`src/rtl/serial_subtractor.sv`:
```
// Bit-serial unsigned subtractor: one result bit per clock, LSB first.
// A result is ready WIDTH+1 clocks after an accepted start. Throughput is one
// result per WIDTH+2 clocks.
// Optional feature: define SERIAL_SUB_OVERFLOW_EN to add o_overflow, the
// two's-complement overflow flag of the subtraction.
module serial_subtractor #(
  parameter int unsigned WIDTH = 8
) (
  input  logic             i_clk,
  input  logic             i_reset,
  input  logic             i_start,
  input  logic [WIDTH-1:0] i_a,
  input  logic [WIDTH-1:0] i_b,
  output logic [WIDTH-1:0] o_diff,
  output logic             o_borrow,
`ifdef SERIAL_SUB_OVERFLOW_EN
  output logic             o_overflow,
`endif
  output logic             o_busy,
  output logic             o_done
);

  localparam int unsigned CntW = (WIDTH > 1) ? $clog2(WIDTH) : 1;

  typedef enum logic [1:0] {StIdle, StShift, StDone} state_e;

  state_e            state_q, state_d;
  logic [WIDTH-1:0]  a_q, a_d;
  logic [WIDTH-1:0]  b_q, b_d;
  logic [WIDTH-1:0]  res_q, res_d;
  logic [WIDTH-1:0]  diff_q, diff_d;
  logic [CntW-1:0]   cnt_q, cnt_d;
  logic              br_q, br_d;
  logic              borrow_q, borrow_d;
  logic              done_q, done_d;
`ifdef SERIAL_SUB_OVERFLOW_EN
  logic              a_msb_q, a_msb_d;
  logic              b_msb_q, b_msb_d;
  logic              ovf_q, ovf_d;
`endif

  // One full-subtractor cell on the current LSBs.
  logic sub_bit;
  logic sub_br;
  assign sub_bit = a_q[0] ^ b_q[0] ^ br_q;
  assign sub_br  = (~a_q[0] & b_q[0]) | (~(a_q[0] ^ b_q[0]) & br_q);

  // Next-state, datapath and completion logic.
  always_comb begin
    state_d  = state_q;
    a_d      = a_q;
    b_d      = b_q;
    res_d    = res_q;
    diff_d   = diff_q;
    cnt_d    = cnt_q;
    br_d     = br_q;
    borrow_d = borrow_q;
    done_d   = 1'b0;
`ifdef SERIAL_SUB_OVERFLOW_EN
    a_msb_d  = a_msb_q;
    b_msb_d  = b_msb_q;
    ovf_d    = ovf_q;
`endif
    unique case (state_q)
      StIdle: begin
        if (i_start) begin
          a_d     = i_a;
          b_d     = i_b;
          br_d    = 1'b0;
          cnt_d   = '0;
          state_d = StShift;
`ifdef SERIAL_SUB_OVERFLOW_EN
          a_msb_d = i_a[WIDTH-1];
          b_msb_d = i_b[WIDTH-1];
`endif
        end
      end
      StShift: begin
        res_d = {sub_bit, res_q[WIDTH-1:1]};
        a_d   = a_q >> 1;
        b_d   = b_q >> 1;
        br_d  = sub_br;
        cnt_d = cnt_q + CntW'(1);
        if (cnt_q == CntW'(WIDTH - 1)) begin
          state_d = StDone;
        end
      end
      StDone: begin
        diff_d   = res_q;
        borrow_d = br_q;
        done_d   = 1'b1;
        state_d  = StIdle;
`ifdef SERIAL_SUB_OVERFLOW_EN
        ovf_d    = (a_msb_q != b_msb_q) && (res_q[WIDTH-1] != a_msb_q);
`endif
      end
      default: state_d = StIdle;
    endcase
  end

  // State register with synchronous reset; reset aborts any operation.
  always_ff @(posedge i_clk) begin
    if (i_reset) begin
      state_q  <= StIdle;
      a_q      <= '0;
      b_q      <= '0;
      res_q    <= '0;
      diff_q   <= '0;
      cnt_q    <= '0;
      br_q     <= 1'b0;
      borrow_q <= 1'b0;
      done_q   <= 1'b0;
`ifdef SERIAL_SUB_OVERFLOW_EN
      a_msb_q  <= 1'b0;
      b_msb_q  <= 1'b0;
      ovf_q    <= 1'b0;
`endif
    end else begin
      state_q  <= state_d;
      a_q      <= a_d;
      b_q      <= b_d;
      res_q    <= res_d;
      diff_q   <= diff_d;
      cnt_q    <= cnt_d;
      br_q     <= br_d;
      borrow_q <= borrow_d;
      done_q   <= done_d;
`ifdef SERIAL_SUB_OVERFLOW_EN
      a_msb_q  <= a_msb_d;
      b_msb_q  <= b_msb_d;
      ovf_q    <= ovf_d;
`endif
    end
  end

  assign o_diff   = diff_q;
  assign o_borrow = borrow_q;
  assign o_busy   = (state_q != StIdle);
  assign o_done   = done_q;
`ifdef SERIAL_SUB_OVERFLOW_EN
  assign o_overflow = ovf_q;
`endif

endmodule
```
`config.mk`:
```
export PLATFORM = ihp-sg13g2
export DESIGN_NAME = serial_subtractor
export DESIGN_NICKNAME = d
export VERILOG_FILES = /design/src/rtl/serial_subtractor.sv
export SDC_FILE = /design/constraint.sdc
export NUM_CORES = 1
export LEC_CHECK = 0
export ABC_AREA = 1
export ABC_CLOCK_PERIOD_IN_PS = 1500
export BUFFER_PORTS_ARGS = -buffer_cell sg13g2_buf_2
export CAP_MARGIN = 15
export CORE_MARGIN = 25
export CORE_UTILIZATION = 50
export CTS_CLUSTER_DIAMETER = 150
export DETAILED_ROUTE_END_ITERATION = 16
export GPL_TIMING_DRIVEN = 1
export PLACE_DENSITY = 0.82
export SLEW_MARGIN = 30
export SYNTH_ARGS = -nofsm -noshare
export SYNTH_HDL_FRONTEND = slang
export SYNTH_SLANG_ARGS = --single-unit
```
`constraint.sdc`:
```
create_clock -name i_clk -period 1.5 [get_ports i_clk]
set_clock_uncertainty 0.15 [all_clocks]
set_input_delay 0.15 -clock i_clk [delete_from_list [all_inputs] [get_ports i_clk]]
set_output_delay 0.15 -clock i_clk [all_outputs]
set_load 0.01 [all_outputs]
```
==> results of run 1 <==
-- power breakdown --
group          internal, mW  total, mW  switching, mW
sequential             1.53       1.55         0.0275
clock                 0.220      0.455          0.235
combinational        0.0780      0.198          0.120
total                  1.82       2.21          0.382
-- worst max-delay path: stages, from the launching register on --
cell and delay, ps:
dfrbpq_1 250, inv_4 60, a21oi_2 140, buf_1 220, nand2_2 150, o21ai_1 120
-- area by class of cell --
type | count | area share [%]
tie cells | 40 | 6.88
multi-input cells | 140 | 28.7
clock buffers | 9 | 3.10
inverters | 25 | 3.70
repair buffers | 51 | 11.2
flip-flops and latches | 40 | 46.4
-- cells by family (layout without fill, tap and decap cells) --
group | after synthesis | count (layout)
AOI/OAI and AO/OA | 69 | 69
buffers and inverters | 36 | 85
DFF | 40 | 40
other | 1 | 40
and+or+nand+nor | 71 | 71
-- metal layers --
layer | part of all wire (%) | up-vias
Metal1 | - | 873
Metal2 | 60 | 639
Metal3 | 40 | 10
Metal4 | 0.56 | 0
Metal5 | 0 | -
-- Yosys cell counts, drive strengths merged --
library cell,instances
nand3,5
nor2b,2
buf,11
nand2,33
nor2,19
inv,25
a21oi,24
dfrbpq,40
nand4,2
nor3,2
or2,1
tiehi,1
nand2b,7
o21ai,45
-- path summary, 6_finish.rpt --
| path | endpoint | slack (ps) | start | cells past startpoint |
|---|---|---|---|---|
| setup / recovery | b_q[5]$_SDFFE_PP0P_ | 280 | state_q[0]$_SDFFE_PP0P_ | 5 |
| setup reg to reg | b_q[5]$_SDFFE_PP0P_ | 280 | state_q[0]$_SDFFE_PP0P_ | 5 |
| hold / removal | b_q[2]$_SDFFE_PP0P_ | 30 | i_b[2] | 4 |
| hold reg to reg | b_q[3]$_SDFFE_PP0P_ | 140 | b_q[3]$_SDFFE_PP0P_ | 2 |
-- registers in the layout, summed over array words and instances, names as in the netlist --
name      cells
b_q           8
res_q         8
o_done        1
state_q       2
o_diff        8
a_q           8
o_borrow      1
cnt_q         3
br_q          1
-- timing repair --
item	in CTS	in global routing
resized for setup	0	0
hold endpoints to repair	3	0
hold buffers	5	0
setup endpoints to repair	0	0
==> summary.json, run 1 <==
{
  "timing.critical_path.arrival": {"value": 1160, "unit": "ps"},
  "routed-wl-metal3": {"value": 2270, "unit": "microns"},
  "antenna_cells": {"value": 0},
  "tap-cell-count": {"value": 0},
  "final.fill_count": {"value": 365},
  "grt_start_max_net_pins": {"value": 9},
  "drv_slew": {"value": 0},
  "numPlacedInstances": {"value": 291},
  "worst_hold_slack": {"value": 26.5, "unit": "ps"},
  "synthesized_area_fraction_occupied_by_and_or_nand_nor_cells": {"value": 16.3, "unit": "%"},
  "seq_area_frac_synth": {"value": 55.5, "unit": "%"},
  "via_count": {"value": 1522},
  "postSynthAreaPerCell": {"value": 16.3, "unit": "sq um"},
  "finalWirelength": {"value": 5740, "unit": "microns"},
  "synth_compound_area_share": {"value": 18.0, "unit": "%"},
  "post-route-worst-setup-slack": {"value": 279, "unit": "ps"},
  "die_area": {"value": 18000, "unit": "sq um"},
  "die_width": {"value": 134, "unit": "microns"},
  "grt-busiest-layer": {"value": "Metal2"},
  "unrepaired_setup_endpoints_after_global_routing": {"value": "false"},
  "numPortBuffers": {"value": 29},
  "worst_hold_path_type": {"value": "in2reg"},
  "layout.cell_area.non_filler": {"value": 4220, "unit": "sq um"},
  "layout_commonest_cell": {"value": "o21ai_1"},
  "dp_worst_setup_slack": {"value": 316, "unit": "ps"},
  "antenna_viol_nets_final": {"value": 0},
  "metal4_usage": {"value": 0, "unit": "%"},
  "rows": {"value": 21},
  "drtIter0Drc": {"value": 63},
  "post_synth_xor_area_fraction": {"value": 0, "unit": "%"},
  "synth.area.mux_share": {"value": 0, "unit": "%"},
  "routing_usage_on_metal2": {"value": 13.3, "unit": "%"},
  "maximum_clock_rate": {"value": 819, "unit": "MHz"},
  "antenna_found_initial": {"value": 0},
  "grt_pass1_vias": {"value": 1624},
  "post_layout_nonfiller_instances": {"value": 305},
  "synth.lib_cells_used.distinct": {"value": 23},
  "drv_fanout": {"value": 0},
  "total_area_of_multi_input_combinational_cells": {"value": 1210, "unit": "sq um"},
  "data_required_time_of_the_worst_path": {"value": 1440, "unit": "ps"},
  "finalSetupViolations": {"value": 0},
  "route.detailed.vias_per_inst": {"value": 4.99},
  "synthDominantCellAreaShare": {"value": 55.5, "unit": "%"},
  "power_leakage": {"value": 167, "unit": "nW"},
  "first_pass_grt_wire_length": {"value": 9570, "unit": "microns"},
  "num_io_pins": {"value": 30},
  "status": {"value": "completed"},
  "core_area": {"value": 6630, "unit": "sq um"},
  "timing.setup.tns": {"value": 0, "unit": "ps"},
  "timing_worst_slew_pin_value": {"value": 178, "unit": "ps"},
  "drcViolationCount": {"value": 0},
  "die_height": {"value": 134, "unit": "microns"},
  "place.detailed.hpwl": {"value": 4500, "unit": "microns"},
  "cap_violations": {"value": 0},
  "overall_power": {"value": 2.21, "unit": "mW"},
  "gr-usage-all-layers": {"value": 4.84, "unit": "%"},
  "initial_core_util": {"value": 53.3, "unit": "%"},
  "final_cell_mix": {"value": "o21ai_1, dfrbpq_1, tiehi"},
  "cp-end-kind": {"value": "register"},
  "grt_use_metal3": {"value": 6.82, "unit": "%"},
  "slew_headroom": {"value": 92.9, "unit": "%"},
  "detail_route.wl_per_cell": {"value": 18.8, "unit": "microns"},
  "layout_min_cycle_time": {"value": 1220, "unit": "ps"},
  "cts_root_buf": {"value": "buf_4"},
  "worst_skew_pair.late_latency": {"value": 230, "unit": "ps"},
  "final_net_count": {"value": 326},
  "final_hold_viol_count": {"value": 0},
  "critical_path.startpoint_type": {"value": "register"},
  "post-route-util": {"value": 63.7, "unit": "%"},
  "tritoncts_clock_tree": {"value": "done"},
  "route.metal4.wl": {"value": 32, "unit": "microns"},
  "layout_worst_path_cycle_share": {"value": 81.4, "unit": "%"},
  "place_congestion": {"value": 0.498},
  "synthesis.area": {"value": 3530, "unit": "sq um"},
  "layout-area-overhead-vs-synth": {"value": 19.5, "unit": "%"},
  "post-cts-setup-buffers": {"value": 0},
  "drt-metal2-wl": {"value": 3440, "unit": "microns"},
  "cts_made_buffers": {"value": 9},
  "seqCellArea": {"value": 1960, "unit": "sq um"},
  "post-synth-top-area-cell": {"value": "dfrbpq_1"},
  "crit_type": {"value": "reg2reg"},
  "numClockSinks": {"value": 40},
  "cts.htree.levels": {"value": 3},
  "peakVddDrop": {"value": 3.32, "unit": "mV"},
  "clockBufferDepth": {"value": 2},
  "cellPowerDensity": {"value": 523, "unit": "nW/um^2"},
  "clk_pin_slew_worst_paths": {"value": 40, "unit": "ps"},
  "layout-drive-gt1-share": {"value": 16.7, "unit": "%"},
  "drt-pass1-iter-count": {"value": 4},
  "synth_top_cells_by_area": {"value": "dfrbpq_1, o21ai_1, nand2_1"},
  "worstPathMaxFanout": {"value": 8},
  "synth_comb_area_leader": {"value": "compound AO/OA/AOI/OAI gates"},
  "synthesis.instances": {"value": 217},
  "synth.ff_latch_count": {"value": 40},
  "synth.yosys.warnings": {"value": 1},
  "grt.overflow.total": {"value": 0},
  "placed_area": {"value": 4010, "unit": "sq um"}
}
Note: power is estimated with default switching activity, not from simulation.
==> run 2: changes to the inputs <==
- ABC_CLOCK_PERIOD_IN_PS: 1500 -> 1080
- PLACE_DENSITY: 0.82 -> 0.85
- clock period: 1.5 -> 1.08 ns (I/O delays scaled with it)
==> summary.json, run 2 (same netlist as run 1, synthesis figures left out) <==
{
  "gr-usage-all-layers": {"value": 4.80, "unit": "%", "change": "was 4.84%"},
  "finalWirelength": {"value": 5870, "unit": "microns", "change": "was 5740 microns"},
  "maximum_clock_rate": {"value": 999, "unit": "MHz", "change": "was 819 MHz"},
  "crit_type": {"value": "reg2reg", "change": "unchanged"},
  "drtIter0Drc": {"value": 90, "change": "was 63"},
  "layout_worst_path_cycle_share": {"value": 92.7, "unit": "%", "change": "was 81.4%"},
  "tap-cell-count": {"value": 0, "change": "unchanged"},
  "final_cell_mix": {"value": "o21ai_1, tiehi, dfrbpq_1", "change": "was o21ai_1, dfrbpq_1, tiehi"},
  "dp_worst_setup_slack": {"value": -3.11, "unit": "ps", "change": "was 316 ps"},
  "placed_area": {"value": 4070, "unit": "sq um", "change": "was 4010 sq um"},
  "power_leakage": {"value": 159, "unit": "nW", "change": "was 167 nW"},
  "worst_skew_pair.late_latency": {"value": 220, "unit": "ps", "change": "was 230 ps"},
  "layout_commonest_cell": {"value": "o21ai_1", "change": "unchanged"},
  "layout-drive-gt1-share": {"value": 19.9, "unit": "%", "change": "was 16.7%"},
  "layout_min_cycle_time": {"value": 1000, "unit": "ps", "change": "was 1220 ps"},
  "layout-area-overhead-vs-synth": {"value": 25.3, "unit": "%", "change": "was 19.5%"},
  "worstHoldStart": {"value": "i_a[0]", "change": "was i_b[2]"},
  "worstPathMaxFanout": {"value": 8, "change": "unchanged"},
  "critical_path.reg2reg.startpoint": {"value": "state_q[1]$_SDFFE_PP0P_", "change": "was state_q[0]$_SDFFE_PP0P_"},
  "unrepaired_setup_endpoints_after_global_routing": {"value": "false", "change": "unchanged"},
  "total_area_of_multi_input_combinational_cells": {"value": 1210, "unit": "sq um", "change": "unchanged"},
  "clockBufferDepth": {"value": 2, "change": "unchanged"},
  "cap_violations": {"value": 0, "change": "unchanged"},
  "timing.critical_path.arrival": {"value": 950, "unit": "ps", "change": "was 1160 ps"},
  "numClockSinks": {"value": 40, "change": "unchanged"},
  "seqCellArea": {"value": 1960, "unit": "sq um", "change": "about the same"},
  "final_hold_viol_count": {"value": 0, "change": "unchanged"},
  "drv_fanout": {"value": 0, "change": "unchanged"},
  "die_area": {"value": 18000, "unit": "sq um", "change": "unchanged"},
  "critical_path.reg2reg.endpoint": {"value": "res_q[0]$_SDFFE_PP0P_", "change": "was b_q[5]$_SDFFE_PP0P_"},
  "clk_pin_slew_worst_paths": {"value": 40, "unit": "ps", "change": "about the same"},
  "via_count": {"value": 1583, "change": "was 1522"},
  "antenna_cells": {"value": 0, "change": "unchanged"},
  "grt_pass1_vias": {"value": 1595, "change": "was 1624"},
  "cts.htree.levels": {"value": 3, "change": "unchanged"},
  "post_layout_nonfiller_instances": {"value": 316, "change": "was 305"},
  "rows": {"value": 21, "change": "unchanged"},
  "critical_path.startpoint_type": {"value": "register", "change": "unchanged"},
  "final.fill_count": {"value": 348, "change": "was 365"},
  "first_pass_grt_wire_length": {"value": 9580, "unit": "microns", "change": "was 9570 microns"},
  "grt_start_max_net_pins": {"value": 9, "change": "unchanged"},
  "worst_r2r_path_depth": {"value": 6, "change": "was 5"},
  "post-route-worst-setup-slack": {"value": 78.6, "unit": "ps", "change": "was 279 ps"},
  "die_height": {"value": 134, "unit": "microns", "change": "unchanged"},
  "finalSetupViolations": {"value": 0, "change": "unchanged"},
  "cts_root_buf": {"value": "buf_4", "change": "unchanged"},
  "place_congestion": {"value": 0.495, "change": "was 0.498"},
  "peakVddDrop": {"value": 12.1, "unit": "mV", "change": "was 3.32 mV"},
  "num_io_pins": {"value": 30, "change": "unchanged"},
  "timing.setup.tns": {"value": 0, "unit": "ps", "change": "unchanged"},
  "route.detailed.vias_per_inst": {"value": 5.01, "change": "was 4.99"},
  "detail_route.wl_per_cell": {"value": 18.6, "unit": "microns", "change": "was 18.8 microns"},
  "initial_core_util": {"value": 53.3, "unit": "%", "change": "unchanged"},
  "cp-end-kind": {"value": "register", "change": "unchanged"},
  "drcViolationCount": {"value": 0, "change": "unchanged"},
  "grt.overflow.total": {"value": 0, "change": "unchanged"},
  "numPortBuffers": {"value": 29, "change": "unchanged"},
  "place.detailed.hpwl": {"value": 4450, "unit": "microns", "change": "was 4500 microns"},
  "antenna_viol_nets_final": {"value": 0, "change": "unchanged"},
  "cellPowerDensity": {"value": 698, "unit": "nW/um^2", "change": "was 523 nW/um^2"},
  "drv_slew": {"value": 0, "change": "unchanged"},
  "timing.reg2reg.setup_slack": {"value": 80, "unit": "ps", "change": "was 280 ps"},
  "die_width": {"value": 134, "unit": "microns", "change": "unchanged"},
  "hold-path-cell-count": {"value": 5, "change": "was 4"},
  "data_required_time_of_the_worst_path": {"value": 1030, "unit": "ps", "change": "was 1440 ps"},
  "slew_headroom": {"value": 92.9, "unit": "%", "change": "about the same"},
  "numPlacedInstances": {"value": 293, "change": "was 291"},
  "layout.cell_area.non_filler": {"value": 4430, "unit": "sq um", "change": "was 4220 sq um"},
  "overall_power": {"value": 3.09, "unit": "mW", "change": "was 2.21 mW"},
  "drt-pass1-iter-count": {"value": 4, "change": "unchanged"},
  "min_delay_worst_endpoint": {"value": "a_q[0]$_SDFFE_PP0P_", "change": "was b_q[2]$_SDFFE_PP0P_"},
  "worst_hold_path_type": {"value": "in2reg", "change": "unchanged"},
  "cts_made_buffers": {"value": 9, "change": "unchanged"},
  "tritoncts_clock_tree": {"value": "done", "change": "unchanged"},
  "antenna_found_initial": {"value": 0, "change": "unchanged"},
  "final_net_count": {"value": 337, "change": "was 326"},
  "status": {"value": "completed", "change": "unchanged"},
  "core_area": {"value": 6630, "unit": "sq um", "change": "unchanged"},
  "timing_worst_slew_pin_value": {"value": 178, "unit": "ps", "change": "about the same"}
}
==> run 2: cell types whose count changed in the layout (fill, tap and decap cells not counted) <==
cell | before | now
buf_8 | 0 | 1
dlygate4sd3_1 | 5 | 13
dfrbpq_2 | 0 | 2
dfrbpq_1 | 40 | 38
buf_1 | 15 | 9
inv_2 | 1 | 2
inv_1 | 22 | 21
buf_4 | 9 | 12
buf_2 | 31 | 36
==> run 2: how the worst max path moves through the flow <==
stage | cells past startpoint | from | endpoint
floorplan | 5 | state_q[1]$_SDFFE_PP0P_ | o_diff[7]$_SDFFE_PP0P_
global placement | 5 | state_q[0]$_SDFFE_PP0P_ | a_q[2]$_SDFFE_PP0P_
detailed placement | 5 | state_q[0]$_SDFFE_PP0P_ | a_q[3]$_SDFFE_PP0P_
CTS | 7 | state_q[1]$_SDFFE_PP0P_ | a_q[1]$_SDFFE_PP0P_
global route | 7 | state_q[1]$_SDFFE_PP0P_ | b_q[6]$_SDFFE_PP0P_
finish | 6 | state_q[1]$_SDFFE_PP0P_ | res_q[0]$_SDFFE_PP0P_
==> run 2: worst max-delay path, stage by stage, from the launching register on <==
cell and delay (ps):
dfrbpq_2 220, inv_8 40, nand2_2 100, buf_4 120, buf_2 110, o21ai_1 100, a21oi_1 50
==> run 2: layout make-up <==
class	count	area share (%)
clock buffers	9	2.95
inverters	25	3.57
multi-input cells	140	27.4
flip-flops and latches	40	44.4
tie cells	40	6.56
repair buffers	62	15.2
==> run 2: stage by stage <==
step	utilization [%]	hold WS [ps]
6_report	66.7	5.74
5_1_grt	66.7	1.67
4_1_cts	66.6	1.36
3_5_place_dp	61.3	136
3_3_place_gp	61.3	129
2_1_floorplan	-	81.6
==> run 2: power breakdown <==
part | internal [mW] | switching (mW) | total [mW]
registers | 2.12 | 0.0374 | 2.16
logic | 0.136 | 0.173 | 0.309
clock network | 0.305 | 0.316 | 0.621
==> run 2: routing by layer <==
| metal | share of wire [%] | vias to the layer above | track usage, % | wire length, microns |
|---|---|---|---|---|
| Metal5 | 0 | - | 0 | 0 |
| Metal4 | 2.4 | 0 | 0 | 140 |
| Metal3 | 40 | 29 | 6.80 | 2330 |
| Metal2 | 58 | 654 | 13.1 | 3400 |
| Metal1 | - | 900 | - | - |
==> run 2: timing repair <==
action | in CTS | in global routing
hold buffers | 13 | 0
cloned | 0 | 0
resized for setup | 1 | 4
endpoints found under the hold margin | 12 | 0
setup buffers | 1 | 0
pin swaps | 1 | 1
endpoints found under the setup margin | 9 | 25
==> run 3: changes to the inputs <==
- CORE_UTILIZATION: 50 -> 45
- MAX_ROUTING_LAYER: default -> Metal4
- PLACE_DENSITY: 0.85 -> 0.78
- SLEW_MARGIN: 30 -> 20
==> summary.json, run 3 (same netlist as run 1, synthesis figures left out) <==
{
  "data_required_time_of_the_worst_path": {"value": 1020, "unit": "ps", "change": "was 1030 ps"},
  "final_hold_viol_count": {"value": 0, "change": "unchanged"},
  "numClockSinks": {"value": 40, "change": "unchanged"},
  "slew_headroom": {"value": 93.4, "unit": "%", "change": "was 92.9%"},
  "gr-usage-all-layers": {"value": 5.90, "unit": "%", "change": "was 4.80%"},
  "antenna_viol_nets_final": {"value": 0, "change": "unchanged"},
  "timing.setup.tns": {"value": 0, "unit": "ps", "change": "unchanged"},
  "grt.overflow.total": {"value": 0, "change": "unchanged"},
  "drv_fanout": {"value": 0, "change": "unchanged"},
  "total_area_of_multi_input_combinational_cells": {"value": 1210, "unit": "sq um", "change": "unchanged"},
  "num_io_pins": {"value": 30, "change": "unchanged"},
  "layout-drive-gt1-share": {"value": 18.9, "unit": "%", "change": "was 19.9%"},
  "final_net_count": {"value": 339, "change": "was 337"},
  "die_height": {"value": 139, "unit": "microns", "change": "was 134 microns"},
  "layout_commonest_cell": {"value": "o21ai_1", "change": "unchanged"},
  "die_area": {"value": 19200, "unit": "sq um", "change": "was 18000 sq um"},
  "layout_worst_path_cycle_share": {"value": 94.3, "unit": "%", "change": "was 92.7%"},
  "antenna_cells": {"value": 0, "change": "unchanged"},
  "drcViolationCount": {"value": 0, "change": "unchanged"},
  "cap_violations": {"value": 0, "change": "unchanged"},
  "drtIter0Drc": {"value": 85, "change": "was 90"},
  "first_pass_grt_wire_length": {"value": 9220, "unit": "microns", "change": "was 9580 microns"},
  "cp-end-kind": {"value": "register", "change": "unchanged"},
  "die_width": {"value": 139, "unit": "microns", "change": "was 134 microns"},
  "status": {"value": "completed", "change": "unchanged"},
  "drv_slew": {"value": 0, "change": "unchanged"},
  "cts_root_buf": {"value": "buf_4", "change": "unchanged"},
  "hold-path-cell-count": {"value": 5, "change": "unchanged"},
  "numPortBuffers": {"value": 29, "change": "unchanged"},
  "worst_hold_path_type": {"value": "in2reg", "change": "unchanged"},
  "cellPowerDensity": {"value": 698, "unit": "nW/um^2", "change": "about the same"},
  "tap-cell-count": {"value": 0, "change": "unchanged"},
  "initial_core_util": {"value": 46.2, "unit": "%", "change": "was 53.3%"},
  "finalWirelength": {"value": 5750, "unit": "microns", "change": "was 5870 microns"},
  "timing.critical_path.arrival": {"value": 960, "unit": "ps", "change": "was 950 ps"},
  "route.detailed.vias_per_inst": {"value": 4.95, "change": "was 5.01"},
  "route.top_layer_used": {"value": "Metal4", "change": "unchanged"},
  "unrepaired_setup_endpoints_after_global_routing": {"value": "false", "change": "unchanged"},
  "cts.htree.levels": {"value": 3, "change": "unchanged"},
  "grt_start_max_net_pins": {"value": 9, "change": "unchanged"},
  "critical_path.startpoint_type": {"value": "register", "change": "unchanged"},
  "worst_skew_pair.late_latency": {"value": 220, "unit": "ps", "change": "about the same"},
  "worstPathMaxFanout": {"value": 7, "change": "was 8"},
  "detail_route.wl_per_cell": {"value": 18.1, "unit": "microns", "change": "was 18.6 microns"},
  "core_area": {"value": 7640, "unit": "sq um", "change": "was 6630 sq um"},
  "worst_r2r_path_depth": {"value": 6, "change": "unchanged"},
  "placed_area": {"value": 4040, "unit": "sq um", "change": "was 4070 sq um"},
  "timing.reg2reg.setup_slack": {"value": 60, "unit": "ps", "change": "was 80 ps"},
  "route.metal4.wl": {"value": 136, "unit": "microns", "change": "was 140 microns"},
  "cts_made_buffers": {"value": 9, "change": "unchanged"},
  "critical_path.reg2reg.endpoint": {"value": "cnt_q[2]$_SDFFE_PP0P_", "change": "was res_q[0]$_SDFFE_PP0P_"},
  "final.fill_count": {"value": 427, "change": "was 348"},
  "critical_path.reg2reg.startpoint": {"value": "state_q[1]$_SDFFE_PP0P_", "change": "unchanged"},
  "layout-area-overhead-vs-synth": {"value": 24.9, "unit": "%", "change": "was 25.3%"},
  "layout_min_cycle_time": {"value": 1020, "unit": "ps", "change": "was 1000 ps"},
  "timing_worst_slew_pin_value": {"value": 165, "unit": "ps", "change": "was 178 ps"},
  "finalSetupViolations": {"value": 0, "change": "unchanged"},
  "layout.cell_area.non_filler": {"value": 4410, "unit": "sq um", "change": "was 4430 sq um"},
  "seqCellArea": {"value": 1960, "unit": "sq um", "change": "unchanged"},
  "clockBufferDepth": {"value": 2, "change": "unchanged"},
  "worstHoldStart": {"value": "i_a[0]", "change": "unchanged"},
  "antenna_found_initial": {"value": 0, "change": "unchanged"},
  "maximum_clock_rate": {"value": 982, "unit": "MHz", "change": "was 999 MHz"},
  "place.detailed.hpwl": {"value": 4360, "unit": "microns", "change": "was 4450 microns"},
  "grt_pass1_vias": {"value": 1609, "change": "was 1595"},
  "min_delay_worst_endpoint": {"value": "a_q[0]$_SDFFE_PP0P_", "change": "unchanged"},
  "rows": {"value": 23, "change": "was 21"},
  "via_count": {"value": 1575, "change": "was 1583"},
  "power_leakage": {"value": 222, "unit": "nW", "change": "was 159 nW"},
  "crit_type": {"value": "reg2reg", "change": "unchanged"},
  "routed-wl-metal3": {"value": 2330, "unit": "microns", "change": "about the same"},
  "place_congestion": {"value": 0.594, "change": "was 0.495"},
  "drt-pass1-iter-count": {"value": 4, "change": "unchanged"},
  "tritoncts_clock_tree": {"value": "done", "change": "unchanged"},
  "drt-metal2-wl": {"value": 3280, "unit": "microns", "change": "was 3400 microns"},
  "peakVddDrop": {"value": 6.78, "unit": "mV", "change": "was 12.1 mV"},
  "clk_pin_slew_worst_paths": {"value": 40, "unit": "ps", "change": "about the same"},
  "final_cell_mix": {"value": "o21ai_1, tiehi, dfrbpq_1", "change": "unchanged"}
}
## run 3: changes by cell type in the layout (fill, tap and decap cells not counted), sizes merged
cell         delta
buf             +3
dlygate4sd3     -1
## run 3: routing by layer
metal | global-route usage, % | up-vias
Metal5 | - | -
Metal4 | 0 | 0
Metal3 | 6.54 | 17
Metal2 | 11.0 | 656
Metal1 | - | 902
## run 3: area by class of cell
| cell class | count | area share, % |
|---|---|---|
| sequential | 40 | 44.5 |
| inverter | 25 | 3.54 |
| timing repair buffer | 64 | 14.9 |
| multi-input combinational | 140 | 27.5 |
| clock buffer | 9 | 2.96 |
| tie | 40 | 6.58 |
## run 3: timing repair
item	4_1_cts	5_1_grt
hold buffers	12	0
pin swaps	0	3
endpoints found under the setup margin	1	19
resized for setup	1	4
setup buffers	0	4
endpoints found under the hold margin	11	0
## run 3: through the flow
step | power [mW] | hold WS (ps) | setup slack, ps | utilization (%) | std cells
global route | 3.21 | 9.73 | 8.73 | 57.8 | 318
detailed placement | 2.45 | 132 | 7.82 | 52.9 | 293
CTS | 3.10 | 1.14 | 3.58 | 57.2 | 314
global placement | 2.44 | 129 | 41.8 | 52.9 | 293
finish | 3.08 | 12.7 | 61.6 | 57.8 | 318
floorplan | 2.39 | 81.6 | 143 | - | 256
## run 3: critical path: stages (launching register included)
cell,delay (ps)
dfrbpq_2,220
inv_8,40
nand2_2,110
buf_1,100
inv_1,90
nand3_1,120
a21oi_1,70
## run 3: worst max path at each step
stage / start / to / slack (ps)
floorplan: state_q[1]$_SDFFE_PP0P_ / o_diff[7]$_SDFFE_PP0P_ / 140
global placement: state_q[1]$_SDFFE_PP0P_ / res_q[5]$_SDFFE_PP0P_ / 40
detailed placement: state_q[1]$_SDFFE_PP0P_ / res_q[5]$_SDFFE_PP0P_ / 8
CTS: state_q[0]$_SDFFE_PP0P_ / res_q[5]$_SDFFE_PP0P_ / 4
global route: state_q[1]$_SDFFE_PP0P_ / res_q[5]$_SDFFE_PP0P_ / 9
finish: state_q[1]$_SDFFE_PP0P_ / cnt_q[2]$_SDFFE_PP0P_ / 60
## run 3: report_power, final
group / switching [mW] / total, mW / internal (mW)
Clock: 0.312 / 0.617 / 0.305
Sequential: 0.0366 / 2.16 / 2.12
Combinational: 0.171 / 0.306 / 0.135
